`config.mk`:
```
export PLATFORM = asap7
export DESIGN_NAME = fabric2_mdecoder
export DESIGN_NICKNAME = d
export VERILOG_FILES = /design/src/rtl/fabric2_mdecoder_pkg.sv /design/src/rtl/fabric2_addr_dec.sv /design/src/rtl/fabric2_mdecoder.sv
export SDC_FILE = /design/constraint.sdc
export NUM_CORES = 1
export LEC_CHECK = 0
export ABC_AREA = 1
export BUFFER_PORTS_ARGS = -buffer_cell BUFx3_ASAP7_75t_R
export CORE_MARGIN = 0.5
export CORE_UTILIZATION = 35
export CORNER = TC
export CTS_CLUSTER_SIZE = 16
export DETAILED_ROUTE_END_ITERATION = 10
export GPL_ROUTABILITY_DRIVEN = 0
export SKIP_CTS_REPAIR_TIMING = 1
export SLEW_MARGIN = 0
export SYNTH_ARGS = -nofsm -noshare
export SYNTH_HDL_FRONTEND = slang
export SYNTH_SLANG_ARGS = --single-unit
```
`constraint.sdc`:
```
# times in ps, capacitances in fF
create_clock -name clk -period 265 [get_ports clk]
set_input_delay 79.5 -clock clk [delete_from_list [all_inputs] [get_ports clk]]
set_output_delay 79.5 -clock clk [all_outputs]
set_load 0.5 [all_outputs]
```
`src/rtl/fabric2_mdecoder_pkg.sv`:
```
// Shared OCP encodings, FSM state type and default address map for the v2 fabric decoder.
package fabric2_mdecoder_pkg;

  localparam int ADDR_WIDTH = 32;
  localparam int PORT_IDX_W = 3;

  localparam logic [2:0] CMD_IDLE = 3'd0;
  localparam logic [2:0] CMD_WR   = 3'd1;
  localparam logic [2:0] CMD_RD   = 3'd2;

  localparam logic [1:0] RESP_NULL = 2'd0;
  localparam logic [1:0] RESP_DVA  = 2'd1;
  localparam logic [1:0] RESP_ERR  = 2'd3;

  typedef enum logic [1:0] {
    ST_IDLE = 2'd0,
    ST_CMD  = 2'd1,
    ST_RESP = 2'd2
  } state_e;

  localparam logic [ADDR_WIDTH-1:0] FABRIC_P1_BASE = 32'h1000_0000;
  localparam logic [ADDR_WIDTH-1:0] FABRIC_P1_MASK = 32'hF000_0000;
  localparam logic [ADDR_WIDTH-1:0] FABRIC_P2_BASE = 32'h2000_0000;
  localparam logic [ADDR_WIDTH-1:0] FABRIC_P2_MASK = 32'hF000_0000;
  localparam logic [ADDR_WIDTH-1:0] FABRIC_P3_BASE = 32'h3000_0000;
  localparam logic [ADDR_WIDTH-1:0] FABRIC_P3_MASK = 32'hF000_0000;
  localparam logic [ADDR_WIDTH-1:0] FABRIC_P4_BASE = 32'h4000_0000;
  localparam logic [ADDR_WIDTH-1:0] FABRIC_P4_MASK = 32'hF000_0000;

endpackage

```
`src/rtl/fabric2_addr_dec.sv`:
```
// Combinational window match with fixed priority 1 > 2 > 3 > 4; no match selects the default slave (0).
module fabric2_addr_dec
  import fabric2_mdecoder_pkg::*;
#(
  parameter logic [ADDR_WIDTH-1:0] P1_BASE = FABRIC_P1_BASE,
  parameter logic [ADDR_WIDTH-1:0] P1_MASK = FABRIC_P1_MASK,
  parameter logic [ADDR_WIDTH-1:0] P2_BASE = FABRIC_P2_BASE,
  parameter logic [ADDR_WIDTH-1:0] P2_MASK = FABRIC_P2_MASK,
  parameter logic [ADDR_WIDTH-1:0] P3_BASE = FABRIC_P3_BASE,
  parameter logic [ADDR_WIDTH-1:0] P3_MASK = FABRIC_P3_MASK,
  parameter logic [ADDR_WIDTH-1:0] P4_BASE = FABRIC_P4_BASE,
  parameter logic [ADDR_WIDTH-1:0] P4_MASK = FABRIC_P4_MASK
) (
  input  logic [ADDR_WIDTH-1:0] addr_i,
  output logic [PORT_IDX_W-1:0] port_o
);

  // Lowest priority first so a later, higher-priority match overrides it.
  always_comb begin
    port_o = '0;
    if ((addr_i & P4_MASK) == P4_BASE) port_o = 3'd4;
    if ((addr_i & P3_MASK) == P3_BASE) port_o = 3'd3;
    if ((addr_i & P2_MASK) == P2_BASE) port_o = 3'd2;
    if ((addr_i & P1_MASK) == P1_BASE) port_o = 3'd1;
  end

endmodule

```
`src/rtl/fabric2_mdecoder.sv`:
```
// Master address decoder and transaction tracker: drives the switch port select, holds it
// from command issue to response, and recovers via a watchdog when a slave never answers.
module fabric2_mdecoder
  import fabric2_mdecoder_pkg::*;
#(
  parameter int                    PORTNO_WIDTH = 11,
  parameter logic [ADDR_WIDTH-1:0] P1_BASE      = FABRIC_P1_BASE,
  parameter logic [ADDR_WIDTH-1:0] P1_MASK      = FABRIC_P1_MASK,
  parameter logic [ADDR_WIDTH-1:0] P2_BASE      = FABRIC_P2_BASE,
  parameter logic [ADDR_WIDTH-1:0] P2_MASK      = FABRIC_P2_MASK,
  parameter logic [ADDR_WIDTH-1:0] P3_BASE      = FABRIC_P3_BASE,
  parameter logic [ADDR_WIDTH-1:0] P3_MASK      = FABRIC_P3_MASK,
  parameter logic [ADDR_WIDTH-1:0] P4_BASE      = FABRIC_P4_BASE,
  parameter logic [ADDR_WIDTH-1:0] P4_MASK      = FABRIC_P4_MASK,
  parameter int                    TMO_WIDTH    = 8
) (
  input  logic                    clk,
  input  logic                    rst,
  input  logic [ADDR_WIDTH-1:0]   i_ID_MAddr,
  input  logic [2:0]              i_ID_MCmd,
  input  logic                    i_ID_SCmdAccept,
  input  logic [1:0]              i_ID_SResp,
  output logic [PORTNO_WIDTH-1:0] o_portno,
  output logic                    o_busy,
  output logic                    o_tmo
);

  logic [PORT_IDX_W-1:0] dec_port;
  logic [PORT_IDX_W-1:0] sel_q;
  state_e                state_q;
  logic [TMO_WIDTH-1:0]  wdog_q;
  logic [TMO_WIDTH-1:0]  wdog_d;
  logic                  busy_q, tmo_q, hold_q;
  logic                  new_cmd, resp_done, expire;

  fabric2_addr_dec #(
    .P1_BASE(P1_BASE), .P1_MASK(P1_MASK),
    .P2_BASE(P2_BASE), .P2_MASK(P2_MASK),
    .P3_BASE(P3_BASE), .P3_MASK(P3_MASK),
    .P4_BASE(P4_BASE), .P4_MASK(P4_MASK)
  ) u_dec (
    .addr_i (i_ID_MAddr),
    .port_o (dec_port)
  );

  // hold_q blocks sampling in the first IDLE cycle after any completion or timeout.
  assign new_cmd   = (i_ID_MCmd != CMD_IDLE) && !hold_q;
  assign resp_done = (i_ID_SResp != RESP_NULL);
  assign wdog_d    = wdog_q + 1'b1;
  assign expire    = &wdog_d;

  always_ff @(posedge clk) begin
    if (rst) begin
      state_q <= ST_IDLE;
      sel_q   <= '0;
      wdog_q  <= '0;
      busy_q  <= 1'b0;
      tmo_q   <= 1'b0;
      hold_q  <= 1'b0;
    end else begin
      tmo_q  <= 1'b0;
      hold_q <= 1'b0;
      case (state_q)
        ST_IDLE: begin
          if (new_cmd) begin
            sel_q  <= dec_port;
            wdog_q <= '0;
            if (!i_ID_SCmdAccept) begin
              state_q <= ST_CMD;
              busy_q  <= 1'b1;
            end else if (!resp_done) begin
              state_q <= ST_RESP;
              busy_q  <= 1'b1;
            end else begin
              hold_q <= 1'b1;
            end
          end
        end
        ST_CMD, ST_RESP: begin
          // Completion is checked before expiry so a same-cycle response wins.
          if ((state_q == ST_RESP || i_ID_SCmdAccept) && resp_done) begin
            state_q <= ST_IDLE;
            busy_q  <= 1'b0;
            wdog_q  <= '0;
            hold_q  <= 1'b1;
          end else if (expire) begin
            state_q <= ST_IDLE;
            busy_q  <= 1'b0;
            wdog_q  <= '0;
            tmo_q   <= 1'b1;
            hold_q  <= 1'b1;
          end else begin
            wdog_q <= wdog_d;
            if (state_q == ST_CMD && i_ID_SCmdAccept) state_q <= ST_RESP;
          end
        end
        default: begin
          state_q <= ST_IDLE;
          busy_q  <= 1'b0;
        end
      endcase
    end
  end

  assign o_portno = (state_q == ST_IDLE) ? PORTNO_WIDTH'(dec_port) : PORTNO_WIDTH'(sel_q);
  assign o_busy   = busy_q;
  assign o_tmo    = tmo_q;

endmodule

```
`asap7_excerpts/config.mk`:
```
# From asap7/config.mk (excerpt)
# The design's config.mk overrides what is set with ?=.
export DONT_USE_CELLS          = *x1p*_ASAP7* *xp*_ASAP7*
export DONT_USE_CELLS          += SDF* ICG*
export IO_PLACER_H             ?= M4
export IO_PLACER_V             ?= M5
export MIN_ROUTING_LAYER       ?= M2
export MIN_CLK_ROUTING_LAYER   ?= M4
export MAX_ROUTING_LAYER       ?= M7
```
`asap7_excerpts/tech.lef`:
```
# From asap7/lef/asap7_tech_1x_201209.lef (excerpt)
LAYER M2
  TYPE ROUTING ;
  DIRECTION HORIZONTAL ;
  WIDTH 0.018 ;
  PITCH 0.045 0.036 ;
END M2
LAYER M3
  TYPE ROUTING ;
  DIRECTION VERTICAL ;
  PITCH 0.036 ;
  WIDTH 0.018 ;
END M3
LAYER M4
  TYPE ROUTING ;
  DIRECTION HORIZONTAL ;
  PITCH 0.048 ;
  WIDTH 0.024 ;
END M4
LAYER M5
  TYPE ROUTING ;
  DIRECTION VERTICAL ;
  PITCH 0.048 ;
  WIDTH 0.024 ;
END M5
LAYER M6
  TYPE ROUTING ;
  DIRECTION HORIZONTAL ;
  PITCH 0.064 ;
  WIDTH 0.032 ;
END M6
LAYER M7
  TYPE ROUTING ;
  DIRECTION VERTICAL ;
  PITCH 0.064 ;
  WIDTH 0.032 ;
  TYPE ROUTING ;
  DIRECTION VERTICAL ;
END M7
# From asap7/lef/asap7sc7p5t_28_R_1x_220121a.lef (excerpt)
SITE asap7sc7p5t
  CLASS CORE ;
  SIZE 0.054 BY 0.270 ;
END asap7sc7p5t
```
`asap7_excerpts/setRC.tcl`:
```
# From asap7/setRC.tcl (excerpt)
# Resistance in kohm and capacitance in fF, per um of wire. Final timing uses extracted values instead.
set_layer_rc -layer M2 -resistance 4.62311E-02 -capacitance 1.84542E-01
set_layer_rc -layer M3 -resistance 3.63251E-02 -capacitance 1.53955E-01
set_layer_rc -layer M4 -resistance 2.03083E-02 -capacitance 1.89434E-01
set_layer_rc -layer M5 -resistance 1.93005E-02 -capacitance 1.71593E-01
set_layer_rc -layer M6 -resistance 1.18619E-02 -capacitance 1.76146E-01
set_layer_rc -layer M7 -resistance 1.25311E-02 -capacitance 1.47030E-01
set_wire_rc -signal -resistance 3.23151E-02 -capacitance 1.73323E-01
set_wire_rc -clock -resistance 5.13971E-02 -capacitance 1.44549E-01
```
`asap7_excerpts/cells.lib`:
```
/* Excerpt of the cell library that the flow read, with its values unchanged. It holds, for a
   selection of cell families, the type with the most total area after synthesis (run 1). It also
   covers part of the worst setup path after layout (run 1). Delay tables are given for some arcs of
   that path, cut to the rows and columns near its slews and loads. Of an arc's conditions, only
   those that set its delay on the path are kept. All files have the units and conditions of the
   first. Other cells, attributes and tables are omitted. */
/* asap7/lib/NLDM/asap7sc7p5t_AO_RVT_TT_nldm_211120.lib.gz */
library (asap7sc7p5t_AO_RVT_TT_nldm_211120) {
  delay_model : table_lookup;
  capacitive_load_unit (1,ff);
  leakage_power_unit : "1pW";
  time_unit : "1ps";
  voltage_unit : "1V";
  input_threshold_pct_fall : 50;
  input_threshold_pct_rise : 50;
  nom_temperature : 25;
  nom_voltage : 0.7;
  output_threshold_pct_fall : 50;
  output_threshold_pct_rise : 50;
  slew_lower_threshold_pct_fall : 10;
  slew_lower_threshold_pct_rise : 10;
  slew_upper_threshold_pct_fall : 90;
  slew_upper_threshold_pct_rise : 90;
  operating_conditions (PVT_0P7V_25C) {
    process : 1;
    temperature : 25;
    voltage : 0.7;
  }
  lu_table_template (delay_template_7x7_x1) {
    variable_1 : input_net_transition;
    variable_2 : total_output_net_capacitance;
  }
  cell (AO21x1_ASAP7_75t_R) {
    area : 0.08748;
    pin (Y) {
      direction : output;
      function : "(A1 * A2) + (B)";
      timing () {
        related_pin : "B";
        timing_sense : positive_unate;
        timing_type : combinational;
        when : "(!A1 * A2)";
        cell_fall (delay_template_7x7_x1) {
          index_1 ("10, 20");
          index_2 ("0.72, 1.44, 2.88");
          values ( \
            "22.0584, 25.1099, 30.3734", \
            "24.6174, 27.6486, 32.9208" \
          );
        }
      }
    }
    pin (A1) {
      direction : input;
      capacitance : 0.556025;
    }
    pin (A2) {
      direction : input;
      capacitance : 0.57002;
    }
    pin (B) {
      direction : input;
      capacitance : 0.570737;
    }
  }
  cell (AOI21x1_ASAP7_75t_R) {
    area : 0.11664;
    leakage_power () {
      value : 126.959;
    }
    pin (Y) {
      direction : output;
      function : "(!A1 * !B) + (!A2 * !B)";
    }
    pin (A1) {
      direction : input;
      capacitance : 1.11252;
    }
    pin (A2) {
      direction : input;
      capacitance : 0.963289;
    }
    pin (B) {
      direction : input;
      capacitance : 1.13437;
    }
  }
}
/* asap7/lib/NLDM/asap7sc7p5t_INVBUF_RVT_TT_nldm_220122.lib.gz */
library (asap7sc7p5t_INVBUF_RVT_TT_nldm_211120) {
  lu_table_template (delay_template_7x7_x1) {
    variable_1 : input_net_transition;
    variable_2 : total_output_net_capacitance;
  }
  cell (BUFx3_ASAP7_75t_R) {
    area : 0.08748;
    pin (Y) {
      direction : output;
      function : "A";
      timing () {
        related_pin : "A";
        timing_sense : positive_unate;
        timing_type : combinational;
        cell_rise (delay_template_7x7_x1) {
          index_1 ("10, 20, 40");
          index_2 ("1.44, 2.88, 5.76");
          values ( \
            "17.108, 19.5031, 23.7218", \
            "20.3993, 22.7706, 26.961", \
            "25.6271, 28.069, 32.3295" \
          );
        }
        cell_fall (delay_template_7x7_x1) {
          index_1 ("5, 10, 20");
          index_2 ("1.44, 2.88");
          values ( \
            "16.6395, 18.8667", \
            "18.3329, 20.5664", \
            "22.0225, 24.2364" \
          );
        }
      }
    }
    pin (A) {
      direction : input;
      capacitance : 0.62959;
    }
  }
}
/* asap7/lib/NLDM/asap7sc7p5t_SEQ_RVT_TT_nldm_220123.lib */
library (asap7sc7p5t_SEQ_RVT_TT_nldm_220123) {
  lu_table_template (delay_template_7x7) {
    variable_1 : input_net_transition;
    variable_2 : total_output_net_capacitance;
  }
  cell (DFFHQNx1_ASAP7_75t_R) {
    area : 0.2916;
    leakage_power () {
      value : 229.737;
    }
    pin (QN) {
      direction : output;
      function : "IQN";
      timing () {
        related_pin : "CLK";
        timing_sense : non_unate;
        timing_type : rising_edge;
        cell_rise (delay_template_7x7) {
          index_1 ("20, 40");
          index_2 ("0.72, 1.44, 2.88");
          values ( \
            "51.8696, 56.7494, 64.6866", \
            "57.2704, 62.1524, 70.0953" \
          );
        }
      }
    }
    pin (CLK) {
      direction : input;
      capacitance : 0.474736;
    }
    pin (D) {
      direction : input;
      capacitance : 0.558822;
    }
    ff (IQN,IQNN) {
      clocked_on : "CLK";
      next_state : "!D";
    }
  }
}
/* asap7/lib/NLDM/asap7sc7p5t_SIMPLE_RVT_TT_nldm_211120.lib.gz */
library (asap7sc7p5t_SIMPLE_RVT_TT_nldm_211120) {
  lu_table_template (delay_template_7x7_x1) {
    variable_1 : input_net_transition;
    variable_2 : total_output_net_capacitance;
  }
  cell (AND2x4_ASAP7_75t_R) {
    area : 0.1458;
    pin (Y) {
      direction : output;
      function : "(A * B)";
      timing () {
        related_pin : "B";
        timing_sense : positive_unate;
        timing_type : combinational;
        cell_rise (delay_template_7x7_x1) {
          index_1 ("5, 10");
          index_2 ("2.88, 5.76");
          values ( \
            "18.6756, 22.2682", \
            "20.1789, 23.7591" \
          );
        }
      }
    }
    pin (A) {
      direction : input;
      capacitance : 1.02282;
    }
    pin (B) {
      direction : input;
      capacitance : 0.986417;
    }
  }
  cell (NAND2x1_ASAP7_75t_R) {
    area : 0.08748;
    leakage_power () {
      value : 91.2355;
    }
    pin (Y) {
      direction : output;
      function : "(!A) + (!B)";
    }
    pin (A) {
      direction : input;
      capacitance : 0.990183;
    }
    pin (B) {
      direction : input;
      capacitance : 0.990331;
    }
  }
  cell (NOR2x1_ASAP7_75t_R) {
    area : 0.08748;
    pin (Y) {
      direction : output;
      function : "(!A * !B)";
      timing () {
        related_pin : "B";
        timing_sense : negative_unate;
        timing_type : combinational;
        cell_fall (delay_template_7x7_x1) {
          index_1 ("10, 20");
          index_2 ("0.72, 1.44, 2.88");
          values ( \
            "9.06089, 11.5417, 16.4448", \
            "11.6821, 14.8341, 19.867" \
          );
        }
      }
    }
    pin (A) {
      direction : input;
      capacitance : 1.00136;
    }
    pin (B) {
      direction : input;
      capacitance : 1.01718;
    }
  }
}
```
* Word-level counts from Yosys, hierarchy flattened
Cells that the tools add are included.
** Storage, ports and cells
- Bits of input ports :: 40
- Output and inout bits :: 13
- Logic and storage cells :: 62
- Register bits :: 16
** Operators by class
- Reductions and logical operators :: 16
- Add/subtract/negate cells :: 1
- Bitwise gates (word level) :: 1
- Muxes and demuxes :: 28
- Eq/ne operators :: 10
** Operators with widths (count)
- $mux 8 :: 3
- $pmux 8 s2 :: 1
- $mux 3 :: 5
- $mux 2 :: 6
- $mux 1 :: 10
- $add 8x1->8 const B :: 1
- $eq 4x2->1 const B :: 2
- $reduce_and 8->1 :: 1
- $ne 3x3->1 const B :: 2
- $reduce_and 3->1 :: 2
- $eq 4x1->1 const B :: 1
- $eq 4x3->1 const B :: 1
- $ne 4x4->1 const B :: 1
- $pmux 1 s2 :: 2
- $pmux 2 s2 :: 1
- $reduce_and 2->1 :: 2
- $reduce_bool 2->1 :: 2
- $logic_and 1x1->1 :: 3
- $reduce_bool 3->1 :: 1
- $reduce_or 3->1 :: 1
- $eq 2x1->1 const B :: 1
- $eq 2x2->1 const B :: 1
- $logic_not 2->1 :: 1
- $ne 2x2->1 const B :: 1
- other kinds (4) :: 4

* Longest topological paths before layout
Gate-level depths: netlist (run 1).
- Depth in word-level cells :: 6
- Mapped depth :: 10
- Depth with buffers taken out :: 10

* Modules after synthesis
Synthesis (run 1) repeated with hierarchy kept, for this count alone.
** Unflattened totals
- Cell total of the unflattened synthesis :: 157
- Area, all modules :: 17.744 µm²
** Modules (own cells, without submodules)
- fabric2_mdecoder :: seq. area each 4.666 µm², cells an instance 148, times used 1, area an instance 17.000 µm²
- fabric2_addr_dec :: seq. area each 0.000 µm², cells an instance 9, times used 1, area an instance 0.744 µm²

* Least setup slack after synthesis (run 1)
OpenSTA, ideal clock, no wires.
- Path type :: input to register
- Start point :: input i_ID_MCmd[0]
- End point :: register wdog_q[1]
- Data arrival time :: 245.6 ps
- Stages on the path :: 8
- Buffers on the path :: 0
- Setup slack :: -1.0 ps
- Data required time :: 244.7 ps
- Library setup time :: 20.3 ps
- Cells stage by stage :: OR2x2 OAI21x1 NOR2x2 NOR2x2 INVx1 NAND2x1 OA21x2 AND3x1
** Between the ends
- Longest elaborated chain between the ends :: 4
** RTL lines
- start, declared :: RTL line fabric2_mdecoder.sv:20 : input logic [2:0] i_ID_MCmd,
- $reduce_bool 3->1 :: RTL line fabric2_mdecoder.sv:47 : assign new_cmd = (i_ID_MCmd != CMD_IDLE) && !hold_q;
- $logic_and 1x1->1 :: RTL line fabric2_mdecoder.sv:47
- $ne 2x2->1 (no source line)
- $reduce_and 2->1 (no source line)
- end signal, assigned :: RTL line fabric2_mdecoder.sv:93 : wdog_q <= wdog_d;
- end, declared :: RTL line fabric2_mdecoder.sv:31 : logic [TMO_WIDTH-1:0] wdog_q;
Every way passes these cells.
A chain may end at the register's enable or synchronous reset.

* Final worst setup path (run 1)
- Start point :: register state_q[1]
- End point :: output o_portno[2]
** Between the ends
- Longest elaborated chain between the ends :: 2
** RTL lines
- start, declared :: RTL line fabric2_mdecoder.sv:30 : state_e state_q;
- start signal, assigned :: RTL line fabric2_mdecoder.sv:54 : state_q <= ST_IDLE;
- start signal, assigned :: RTL line fabric2_mdecoder.sv:69 : state_q <= ST_CMD;
- start signal, assigned :: RTL line fabric2_mdecoder.sv:72 : state_q <= ST_RESP;
- $logic_not 2->1 :: RTL line fabric2_mdecoder.sv:105 : assign o_portno = (state_q == ST_IDLE) ? PORTNO_WIDTH'(dec_port) : PORTNO_WIDTH'(sel_q);
- $mux 3 :: RTL line fabric2_mdecoder.sv:105
- end, declared :: RTL line fabric2_mdecoder.sv:23 : output logic [PORTNO_WIDTH-1:0] o_portno,
Every way passes these cells.

* Use of the excerpt's cells after synthesis (run 1)
** Instances and area
- DFFHQNx1 :: count 16, area of all instances 4.666 µm²
- NAND2x1 :: count 17, area of all instances 1.487 µm²
- AOI21x1 :: count 12, area of all instances 1.400 µm²
- AO21x1 :: count 9, area of all instances 0.787 µm²
- NOR2x1 :: count 9, area of all instances 0.787 µm²
- AND2x4 :: count 1, area of all instances 0.146 µm²
- types not in the excerpt (20) :: count 85, area of all instances 7.596 µm²
- all cells :: count 149, area of all instances 16.869 µm²

* Worst setup path after layout (run 1), arc by arc
With extracted wires. A load is pins plus wire; the timer also models wire resistance, so a delay can differ from the table's value at that load.
** Start of the path
- Path type :: register to output
- Launch clock arrival :: 44.8 ps
** Arc by arc
- DFFHQNx1 :: pins CLK -> QN, edge in and out rise -> rise, input wire delay 0.0 ps, input transition 31.3 ps, output load 2.54 fF, cell delay 65.8 ps, arrival at the output 110.6 ps
- BUFx3 :: pins A -> Y, edge in and out rise -> rise, input wire delay 0.2 ps, input transition 34.6 ps, output load 1.34 fF, cell delay 24.0 ps, arrival at the output 134.7 ps
- AND2x4 :: pins B -> Y, edge in and out rise -> rise, input wire delay 0.1 ps, input transition 9.3 ps, output load 5.35 fF, cell delay 22.8 ps, arrival at the output 157.6 ps
- NOR2x1 :: pins B -> Y, edge in and out rise -> fall, input wire delay 0.8 ps, input transition 18.0 ps, output load 0.73 fF, cell delay 11.2 ps, arrival at the output 169.6 ps
- AO21x1 :: pins B -> Y, edge in and out fall -> fall, input wire delay 0.1 ps, input transition 15.4 ps, output load 0.65 fF, cell delay 23.1 ps, arrival at the output 192.8 ps
- BUFx3 :: pins A -> Y, edge in and out fall -> fall, input wire delay 0.0 ps, input transition 9.3 ps, output load 0.63 fF, cell delay 16.8 ps, arrival at the output 209.7 ps
** At the end point
- Data arrival time :: 209.7 ps
- Data required time :: 185.5 ps
- Setup slack :: -24.2 ps

==> out/qor.yml, run 1 <==
setup_path:
  cp.buffers_inverters: 2
  worstPathArrival_ps: 210
  worstPathCellList: "BUFx3 -> AND2x4 -> NOR2x1 -> AO21x1 -> BUFx3"
  cp_slowest_cell: "DFFHQNx1"
  worst_setup_path_end_kind: "output port"
  setup.worst_path.start_class: "flop"
  crit_path_frequent_cell: "BUFx3"
  worstPathRequired_ps: 186
  critPathMaxFanout: 6
  cp_slowest_stage_delay_ps: 66
  path_class: "reg -> out"
  crit_family: "flip-flops"
  r2r_slack_ps: -6
power:
  powerDensity_nw_per_um2: 19400
  peakVddDrop_uv: 4060
  p_leak_uw: 0.0212
placement:
  dpl.hpwl_um: 253
  io_buffers: 16
  place_area_um2: 21.7
synth:
  netlist_top_cells_count: "23 x INVx1, 17 x NAND2x1, 16 x DFFHQNx1, 12 x AOI21x1, 11 x OAI21x1"
  syn_inst: 149
  ys_warn_count: 1
  synth_cell_types: 26
  synth-compound-area-share_pct: 23.3
  async_reset_ff_share_pct: 0
  netlist.area_leader.share_pct: 27.7
  synth.most_common_cell: "INVx1"
  yosysSeqAreaShare_pct: 27.7
  synth_area_leaders: "DFFHQNx1 28%, NAND2x1 8.8%, AOI21x1 8.3%, OAI21x1 7.6%, NOR2x2 6.9%"
  synthSimpleGateAreaFrac_pct: 35.2
  synth-xor-area-share_pct: 1.90
  synthAdderAreaFrac_pct: 0
  synthFlopType: "DFFHQNx1"
  synth_comb_area_leader: "simple AND/OR/NAND/NOR gates"
  yosysTopAreaCell: "DFFHQNx1"
  synth_area_um2: 16.9
  avgSynthCellArea_um2: 0.113
  synth_seq_cells: 16
grt:
  overflow: 0
  grt_max_degree: 13
  grt_usage_pct: 6.47
  grt_pass1_wl_um: 504
  grt_pass1_vias: 1285
sta:
  fin_hold_ws_ps: 54.8
  finClkSkew_ps: 4.10
  worstMarginPinSlew_ps: 57.0
  setup_slack_ps: -24.2
  fmax_mhz: 3460
  post-route-period-util_pct: 109
  relSlewSlack_pct: 82.2
  hold_viol: 0
  min_period_ps: 289
  rsz0062_at_grt: "true"
  maxSlewViolCount: 0
  setup_viol: 5
route:
  vias: 1267
  antenna_left: 0
  drcViolationCount: 0
  wl_um: 298
  wire_per_inst_um: 1.18
  viasPerCell: 5.01
  drt_first_pass_iters: 2
  drt_iter0_drc: 20
cts:
  cts_root_buffer: "BUFx2"
  clk_path_buf_depth: 2
  cts_num_sinks: 16
  h-tree-depth: 1
  clkSlewWorstSetupHoldPaths_ps: 31
  tritoncts: "built"
  clock_latency_ps: 45
  tritoncts.num_buffers: 3
status:
  violations: "negative setup slack"
  status: "finished with violations"
hold_path:
  min_path_type: "in -> reg"
die:
  die_h_um: 7.94
  rows: 25
  core_um2: 46.3
  io_pins: 53
  start_util_pct: 36.4
  die_area_um2: 63.1
  die_x_um: 7.94
finish:
  layout.nets: 244
  drive_gt1_share_pct: 40.9
  nFillCells: 261
  finish.utilization_pct: 49.6
  design_area_um2: 23.0
  area_delta_synth_final_pct: 36.1
  antenna-diode-count: 0
job:
  drv_cap: 0
## area by class of cell
class	count	area (µm²)	share of cell area, %
Clock buffer	4	0.335	1.46
Inverter	28	1.34	5.84
Multi-Input combinational cell	95	10.2	44.4
Sequential cell	16	4.68	20.4
Tap cell	50	1.46	6.35
Tie cell	8	0.350	1.52
Timing Repair Buffer	52	4.61	20.1
## power breakdown
group          internal [µW]  total [µW]  switching (µW)
Combinational            134         283             148
Sequential               105         121            16.1
Clock                   18.6        42.6            24.0
Total                    257         446             188
## per-layer routing
layer | share of wire, % | wire, µm | vias to the layer above | track usage, %
M7 | 0 | 0 | - | 0
M2 | 38 | 114 | 635 | 13.4
M6 | 0 | 0 | 0 | 0
M1 | - | - | 569 | -
M5 | 4.0 | 12 | 0 | 2.33
M4 | 4.0 | 12 | 17 | 1.60
M3 | 53 | 159 | 46 | 13.8
## kinds of logic (layout without fill, tap and decap cells)
| group | after synthesis | count (layout) |
|---|---|---|
| buffers and inverters | 37 | 84 |
| DFF | 16 | 16 |
| and+or+nand+nor | 57 | 57 |
| AOI/OAI and AO/OA | 36 | 36 |
| xor gates and xnor gates | 2 | 2 |
| other | 1 | 8 |
## per-stage QoR
step	setup TNS (ps)	setup WS, ps	instances	power (µW)
floorplan	0	0.136	156	300
global placement	-13.1	-4.87	239	372
detailed placement	-15.5	-5.50	239	374
CTS	-101	-37.3	243	415
global route	-141	-33.8	253	465
finish	-80.5	-24.2	253	446
## worst paths after layout
path | from | to | cells past startpoint
max | state_q[1] | o_portno[2] | 5
min | rst | wdog_q[5] | 2
max reg2reg | state_q[1] | state_q[1] | 10
min reg2reg | sel_q[1] | sel_q[1] | 1
## registers in the layout, indices dropped and copies added (netlist names)
name / cells
o_busy: 1
sel_q: 3
hold_q: 1
state_q: 2
wdog_q: 8
o_tmo: 1
## cells in the final DEF (no fill, tap or decap), types with 2 or more instances in the layout
cell type and count:
AND4x1 2, OA21x2 2, INVx2 6, NOR2x1 9, OAI21x1 11, AO21x1 9
OR3x1 6, NOR2x2 8, NAND2x2 2, AND5x1 2, TIELOx1 8, AND3x1 4
DFFHQNx1 15, BUFx2 3, BUFx3 51, INVx1 21, XOR2x2 2, OR2x2 2
AOI21x1 12, NAND2x1 17, NAND3x1 2
## worst register-to-register path, delay by kind of cell, from the launching register on
kind / cells / stage delay, ps
AO/OA/AOI/OAI: 4 / 89
flip-flops: 1 / 65
buffers and inverters: 3 / 55
AND/OR/NAND/NOR: 3 / 52
No activity file was read; power rests on OpenSTA's default activity.
==> run 2, diff against run 1 <==
Settings changed: MAX_ROUTING_LAYER set to M5.
==> out/qor.yml, run 2 (synthesis results as in run 1) <==
setup_path:
  worstPathRequired_ps: 186  # about the same
  rr_worst_depth: 10  # unchanged
  critPathMaxFanout: 6  # unchanged
  worstPathCellList: "BUFx3 -> AND2x4 -> NOR2x1 -> AO21x1 -> BUFx3"  # unchanged
  crit_path_frequent_cell: "BUFx3"  # unchanged
  cp_slowest_cell: "DFFHQNx1"  # unchanged
  worst_setup_path_end_kind: "output port"  # unchanged
  worstPathArrival_ps: 209  # was 210 ps
  cp_slowest_stage_delay_ps: 66  # about the same
  setup.worst_path.start_class: "flop"  # unchanged
  path_class: "reg -> out"  # unchanged
finish:
  drive_gt1_share_pct: 40.9  # unchanged
  seqCellArea_um2: 4.68  # unchanged
  top_register: "wdog_q"  # unchanged
  finish.utilization_pct: 49.6  # unchanged
  multi_input_area_um2: 10.2  # unchanged
  antenna-diode-count: 0  # unchanged
  final_cell_mix: "51 x BUFx3, 21 x INVx1, 17 x NAND2x1, 15 x DFFHQNx1, 12 x AOI21x1"  # unchanged
  layout.nets: 244  # unchanged
  area_delta_synth_final_pct: 36.1  # unchanged
  largest_reg_flops: 8  # unchanged
  nFillCells: 261  # unchanged
  final_common_cell: "BUFx3"  # unchanged
  reg_top3: "wdog_q (8), sel_q (3), state_q (2)"  # unchanged
die:
  rows: 25  # unchanged
  core_um2: 46.3  # unchanged
  io_pins: 53  # unchanged
  start_util_pct: 36.4  # unchanged
  die_x_um: 7.94  # unchanged
  die_h_um: 7.94  # unchanged
  die_area_um2: 63.1  # unchanged
route:
  wl_m2_um: 116  # was 114 µm
  wl_um: 298  # unchanged
  drt_iter0_drc: 25  # was 20
  wire_per_inst_um: 1.18  # unchanged
  wl_m3_um: 157  # was 159 µm
  routed.top_layer: "M5"  # unchanged
  viasPerCell: 4.98  # was 5.01
  wl_m4_um: 10  # was 12 µm
  antenna_left: 0  # unchanged
  drt_first_pass_iters: 2  # unchanged
  vias: 1260  # was 1267
  drcViolationCount: 0  # unchanged
sta:
  maxSlewViolCount: 0  # unchanged
  finClkSkew_ps: 4.00  # was 4.10 ps
  relSlewSlack_pct: 82.2  # about the same
  worstMarginPinSlew_ps: 57.1  # was 57.0 ps
  setup_slack_ps: -23.8  # was -24.2 ps
  rsz0062_at_grt: "true"  # unchanged
  fin_hold_ws_ps: 55.1  # was 54.8 ps
  hold_viol: 0  # unchanged
  min_period_ps: 289  # about the same
  fmax_mhz: 3460  # about the same
  setup_viol: 5  # unchanged
  post-route-period-util_pct: 109  # about the same
cts:
  tritoncts.num_buffers: 3  # unchanged
  clkSlewWorstSetupHoldPaths_ps: 31  # about the same
  cts_num_sinks: 16  # unchanged
  cts_root_buffer: "BUFx2"  # unchanged
  h-tree-depth: 1  # unchanged
  clock_latency_ps: 45  # about the same
  clk_path_buf_depth: 2  # unchanged
  tritoncts: "built"  # unchanged
placement:
  dpl.hpwl_um: 253  # unchanged
  io_buffers: 16  # unchanged
grt:
  grt_pass1_wl_um: 504  # unchanged
  grt_usage_pct: 8.37  # was 6.47%
  overflow: 0  # unchanged
  grt_pass1_vias: 1284  # was 1285
  grt_max_degree: 13  # unchanged
power:
  p_comb_share_pct: 63.4  # about the same
  powerDensity_nw_per_um2: 19400  # about the same
  p_clk_share_pct: 9.5  # about the same
  peakVddDrop_uv: 4060  # about the same
  netSwitchingFraction_pct: 42.2  # was 42.3%
  p_leak_uw: 0.0212  # unchanged
  internal_power_uw: 257  # unchanged
  seqPwrFrac_pct: 27.0  # about the same
  switchingPower_uw: 188  # about the same
status:
  violations: "negative setup slack"  # unchanged
  status: "finished with violations"  # unchanged
job:
  drv_cap: 0  # unchanged
hold_path:
  holdPathStages: 2  # unchanged
  min_path_type: "in -> reg"  # unchanged
## run 2: cell counts in the layout (fill, tap and decap cells not counted)
No cell type changed its count.
## run 2: per-stage QoR
stage               setup TNS, ps  instance area (µm²)  power (µW)  instances  worst slack (ps)
global placement            -13.2                 21.7         372        239             -4.90
finish                      -79.0                 23.0         446        253             -23.8
floorplan                       0                 17.2         300        156             0.136
global route                 -141                 23.0         465        253             -33.8
detailed placement          -15.6                 21.7         374        239             -5.53
CTS                          -101                 22.0         415        243             -37.3
## run 2: routing by layer
layer / global-route usage [%] / vias to the layer above
M7: - / -
M6: - / 0
M5: 2.41 / 0
M4: 1.32 / 17
M3: 13.7 / 42
M2: 13.6 / 632
M1: - / 569
## run 2: power groups by stage
stage / Combinational, µW / Sequential (µW) / Clock [µW]
after CTS: 250 / 121 / 43.9
final: 283 / 121 / 42.5
after global placement: 247 / 125 / 0
after global routing: 297 / 122 / 46.1
after floorplan: 174 / 125 / 0
after detailed placement: 249 / 125 / 0
## run 2: final timing paths
path                   start     endpoint  slack (ps)
setup / recovery  state_q[1]  o_portno[2]         -24
hold / removal           rst    wdog_q[5]          55
setup reg to reg  state_q[1]   state_q[1]          -6
hold reg to reg     sel_q[1]     sel_q[1]          55
## run 2: critical path, delay by kind of cell, from the launching register on
family | cells | cell delay [ps]
and+or+nand+nor | 2 | 34
DFF | 1 | 66
AOI/OAI and AO/OA | 1 | 23
buffers and inverters | 2 | 41
## run 2: layout make-up
cell class | count | area share (%)
clock buffer | 4 | 1.46
sequential | 16 | 20.4
timing repair buffer | 52 | 20.1
inverter | 28 | 5.84
multi-input combinational | 95 | 44.4
tap | 50 | 6.35
tie | 8 | 1.52
==> run 3, diff against run 2 <==
Settings changed: SYNTH_HIERARCHICAL set to 1, SYNTH_MINIMUM_KEEP_SIZE set to 0.
==> out/qor.yml, run 3 <==
route:
  drcViolationCount: 0  # unchanged
  wire_per_inst_um: 1.17  # was 1.18 µm
  vias: 1282  # was 1260
  wl_m4_um: 8  # was 10 µm
  viasPerCell: 5.13  # was 4.98
  wl_m3_um: 165  # was 157 µm
  wl_m2_um: 107  # was 116 µm
  drt_iter0_drc: 0  # was 25
  antenna_left: 0  # unchanged
  wl_um: 293  # was 298 µm
  drt_first_pass_iters: 1  # was 2
sta:
  post-route-period-util_pct: 106  # was 109%
  finalSetupTns_ps: -46.0  # was -79.0 ps
  finClkSkew_ps: 3.14  # was 4.00 ps
  maxSlewViolCount: 0  # unchanged
  rsz0062_at_grt: "true"  # unchanged
  min_period_ps: 281  # was 289 ps
  worstMarginPinSlew_ps: 67.9  # was 57.1 ps
  hold_viol: 0  # unchanged
  setup_slack_ps: -15.8  # was -23.8 ps
  setup_viol: 3  # was 5
  fin_hold_ws_ps: 50.8  # was 55.1 ps
  fmax_mhz: 3560  # was 3460 MHz
  relSlewSlack_pct: 78.8  # was 82.2%
finish:
  final_common_cell: "BUFx3"  # unchanged
  drive_gt1_share_pct: 40.9  # about the same
  top_register: "wdog_q"  # unchanged
  largest_reg_flops: 8  # unchanged
  antenna-diode-count: 0  # unchanged
  final_cell_mix: "40 x BUFx3, 25 x INVx1, 20 x NAND2x1, 16 x DFFHQNx1"  # was 51 x BUFx3, 21 x INVx1, 17 x NAND2x1, 15 x DFFHQNx1, 12 x AOI21x1
  layout.nets: 239  # was 244
  nFillCells: 261  # unchanged
  area_delta_synth_final_pct: 29.2  # was 36.1%
  reg_top3: "wdog_q (8), sel_q (3), state_q (2)"  # unchanged
synth:
  synth.most_common_cell: "INVx1"  # unchanged
  synth_area_leaders: "DFFHQNx1 26%, NAND2x1 11%, AOI21x1 7.2%, OAI21x1 7.2%, INVx1 6.7%"  # was DFFHQNx1 28%, NAND2x1 8.8%, AOI21x1 8.3%, OAI21x1 7.6%, NOR2x2 6.9%
  synthFlopType: "DFFHQNx1"  # unchanged
  netlist_top_cells_count: "27 x INVx1, 22 x NAND2x1, 16 x DFFHQNx1, 11 x AOI21x1, 11 x OAI21x1"  # was 23 x INVx1, 17 x NAND2x1, 16 x DFFHQNx1, 12 x AOI21x1, 11 x OAI21x1
  syn_inst: 157  # was 149
  yosysSeqAreaShare_pct: 26.3  # was 27.7%
  ys_warn_count: 33  # was 1
  netlist.area_leader.share_pct: 26.3  # was 27.7%
  avgSynthCellArea_um2: 0.113  # about the same
  yosysTopAreaCell: "DFFHQNx1"  # unchanged
  synth_seq_cells: 16  # unchanged
  synth_cell_types: 25  # was 26
  async_reset_ff_share_pct: 0  # unchanged
  synth_area_um2: 17.7  # was 16.9 µm²
setup_path:
  path_class: "reg -> out"  # unchanged
  crit_family: "flip-flops"  # unchanged
  worstPathArrival_ps: 201  # was 209 ps
  worst_setup_path_end_kind: "output port"  # unchanged
  worstPathRequired_ps: 186  # about the same
  setup.worst_path.start_class: "flop"  # unchanged
  cp.buffers_inverters: 2  # unchanged
  critPathMaxFanout: 4  # was 6
  crit_path_frequent_cell: "BUFx3"  # unchanged
  cp_slowest_cell: "DFFHQNx1"  # unchanged
  worstPathCellList: "BUFx3 -> AND3x1 -> AO21x1 -> BUFx3"  # was BUFx3 -> AND2x4 -> NOR2x1 -> AO21x1 -> BUFx3
  cp_slowest_stage_delay_ps: 70  # was 66 ps
job:
  drv_cap: 0  # unchanged
grt:
  grt_pass1_vias: 1265  # was 1284
  grt_usage_pct: 7.61  # was 8.37%
  grt_pass1_wl_um: 495  # was 504 µm
  overflow: 0  # unchanged
  grt_max_degree: 10  # was 13
die:
  start_util_pct: 35.7  # was 36.4%
  io_pins: 53  # unchanged
  die_area_um2: 65.9  # was 63.1 µm²
  die_h_um: 8.12  # was 7.94 µm
  die_x_um: 8.12  # was 7.94 µm
  core_um2: 49.7  # was 46.3 µm²
  rows: 26  # was 25
cts:
  clk_path_buf_depth: 2  # unchanged
  cts_root_buffer: "BUFx2"  # unchanged
  cts_num_sinks: 16  # unchanged
  clock_latency_ps: 45  # about the same
  tritoncts: "built"  # unchanged
  clkSlewWorstSetupHoldPaths_ps: 31  # about the same
  tritoncts.num_buffers: 3  # unchanged
  h-tree-depth: 1  # unchanged
status:
  violations: "negative setup slack"  # unchanged
  status: "finished with violations"  # unchanged
placement:
  io_buffers: 16  # unchanged
  dpl.hpwl_um: 256  # was 253 µm
power:
  powerDensity_nw_per_um2: 18000  # was 19400 nW/µm²
  peakVddDrop_uv: 3180  # was 4060 µV
  p_leak_uw: 0.0206  # was 0.0212 µW
hold_path:
  min_path_type: "in -> reg"  # unchanged
-- run 3: changes by cell type after synthesis, moves of 2 or more --
cell     change
OA21x2       +7
NAND2x1      +5
OR3x1        -5
AND2x2       +4
INVx1        +4
AND4x1       -2
NAND3x1      -2
NOR3x1       +2
OR2x2        -2
-- run 3: through the flow --
| stage | utilization, % | instances | total power, µW | area [µm²] | setup slack (ps) |
|---|---|---|---|---|---|
| CTS | 44.8 | 244 | 396 | 22.2 | -32.3 |
| global placement | 44.1 | 240 | 353 | 21.9 | -1.00 |
| detailed placement | 44.1 | 240 | 356 | 21.9 | -3.61 |
| global route | 46.2 | 250 | 427 | 22.9 | -20.0 |
| finish | 46.2 | 250 | 412 | 22.9 | -15.8 |
| floorplan | - | 164 | 304 | 18.2 | 2.14 |
-- run 3: cell type report --
class	count	area (µm²)	share of cell area [%]
repair buffers	40	3.50	15.3
tie cells	8	0.350	1.53
multi-input cells	99	11.1	48.5
flip-flops and latches	16	4.67	20.4
well taps	52	1.52	6.62
clock buffers	4	0.335	1.46
inverters	31	1.44	6.30
-- run 3: cells by family (layout without fill, tap and decap cells) --
kind of cell           after synthesis  after routing  share of synthesized area, %
AND/OR/NAND/NOR                     56             56                          33.8
buffers and inverters               41             75                          12.5
AO/OA/AOI/OAI                       40             40                          24.4
flip-flops                          16             16                          26.3
XOR/XNOR                             3              3                          2.79
other                                1              8                         0.247
-- run 3: worst paths after layout --
path	start	to	slack, ps	cells past startpoint
max	state_q[0]	o_portno[1]	-16	4
min	rst	o_busy	51	2
max reg2reg	state_q[0]	state_q[0]	9	9
min reg2reg	o_busy	o_busy	65	3
-- run 3: worst register-to-register path, stage by stage, from the launching register on --
cell and delay (ps):
DFFHQNx1 69, AND2x4 31, BUFx3 19, NAND2x1 14, AO21x1 23, OA21x2 26
INVx1 15, AOI21x1 21, NOR2x1 16, NOR2x1 13
-- run 3: where the power goes --
part	total, µW	leakage (µW)	switching (µW)	internal (µW)
sequential	115	0.00355	11.0	104
combinational	254	0.0167	144	110
clock	43.1	0.000341	24.6	18.6
-- run 3: per-layer routing --
layer / vias up / track usage (%) / share of wire (%)
M6: 0 / - / 0
M2: 679 / 11.0 / 37
M1: 552 / - / -
M7: - / - / 0
M4: 16 / 1.13 / 2.7
M3: 35 / 13.6 / 56
M5: 0 / 2.36 / 3.8
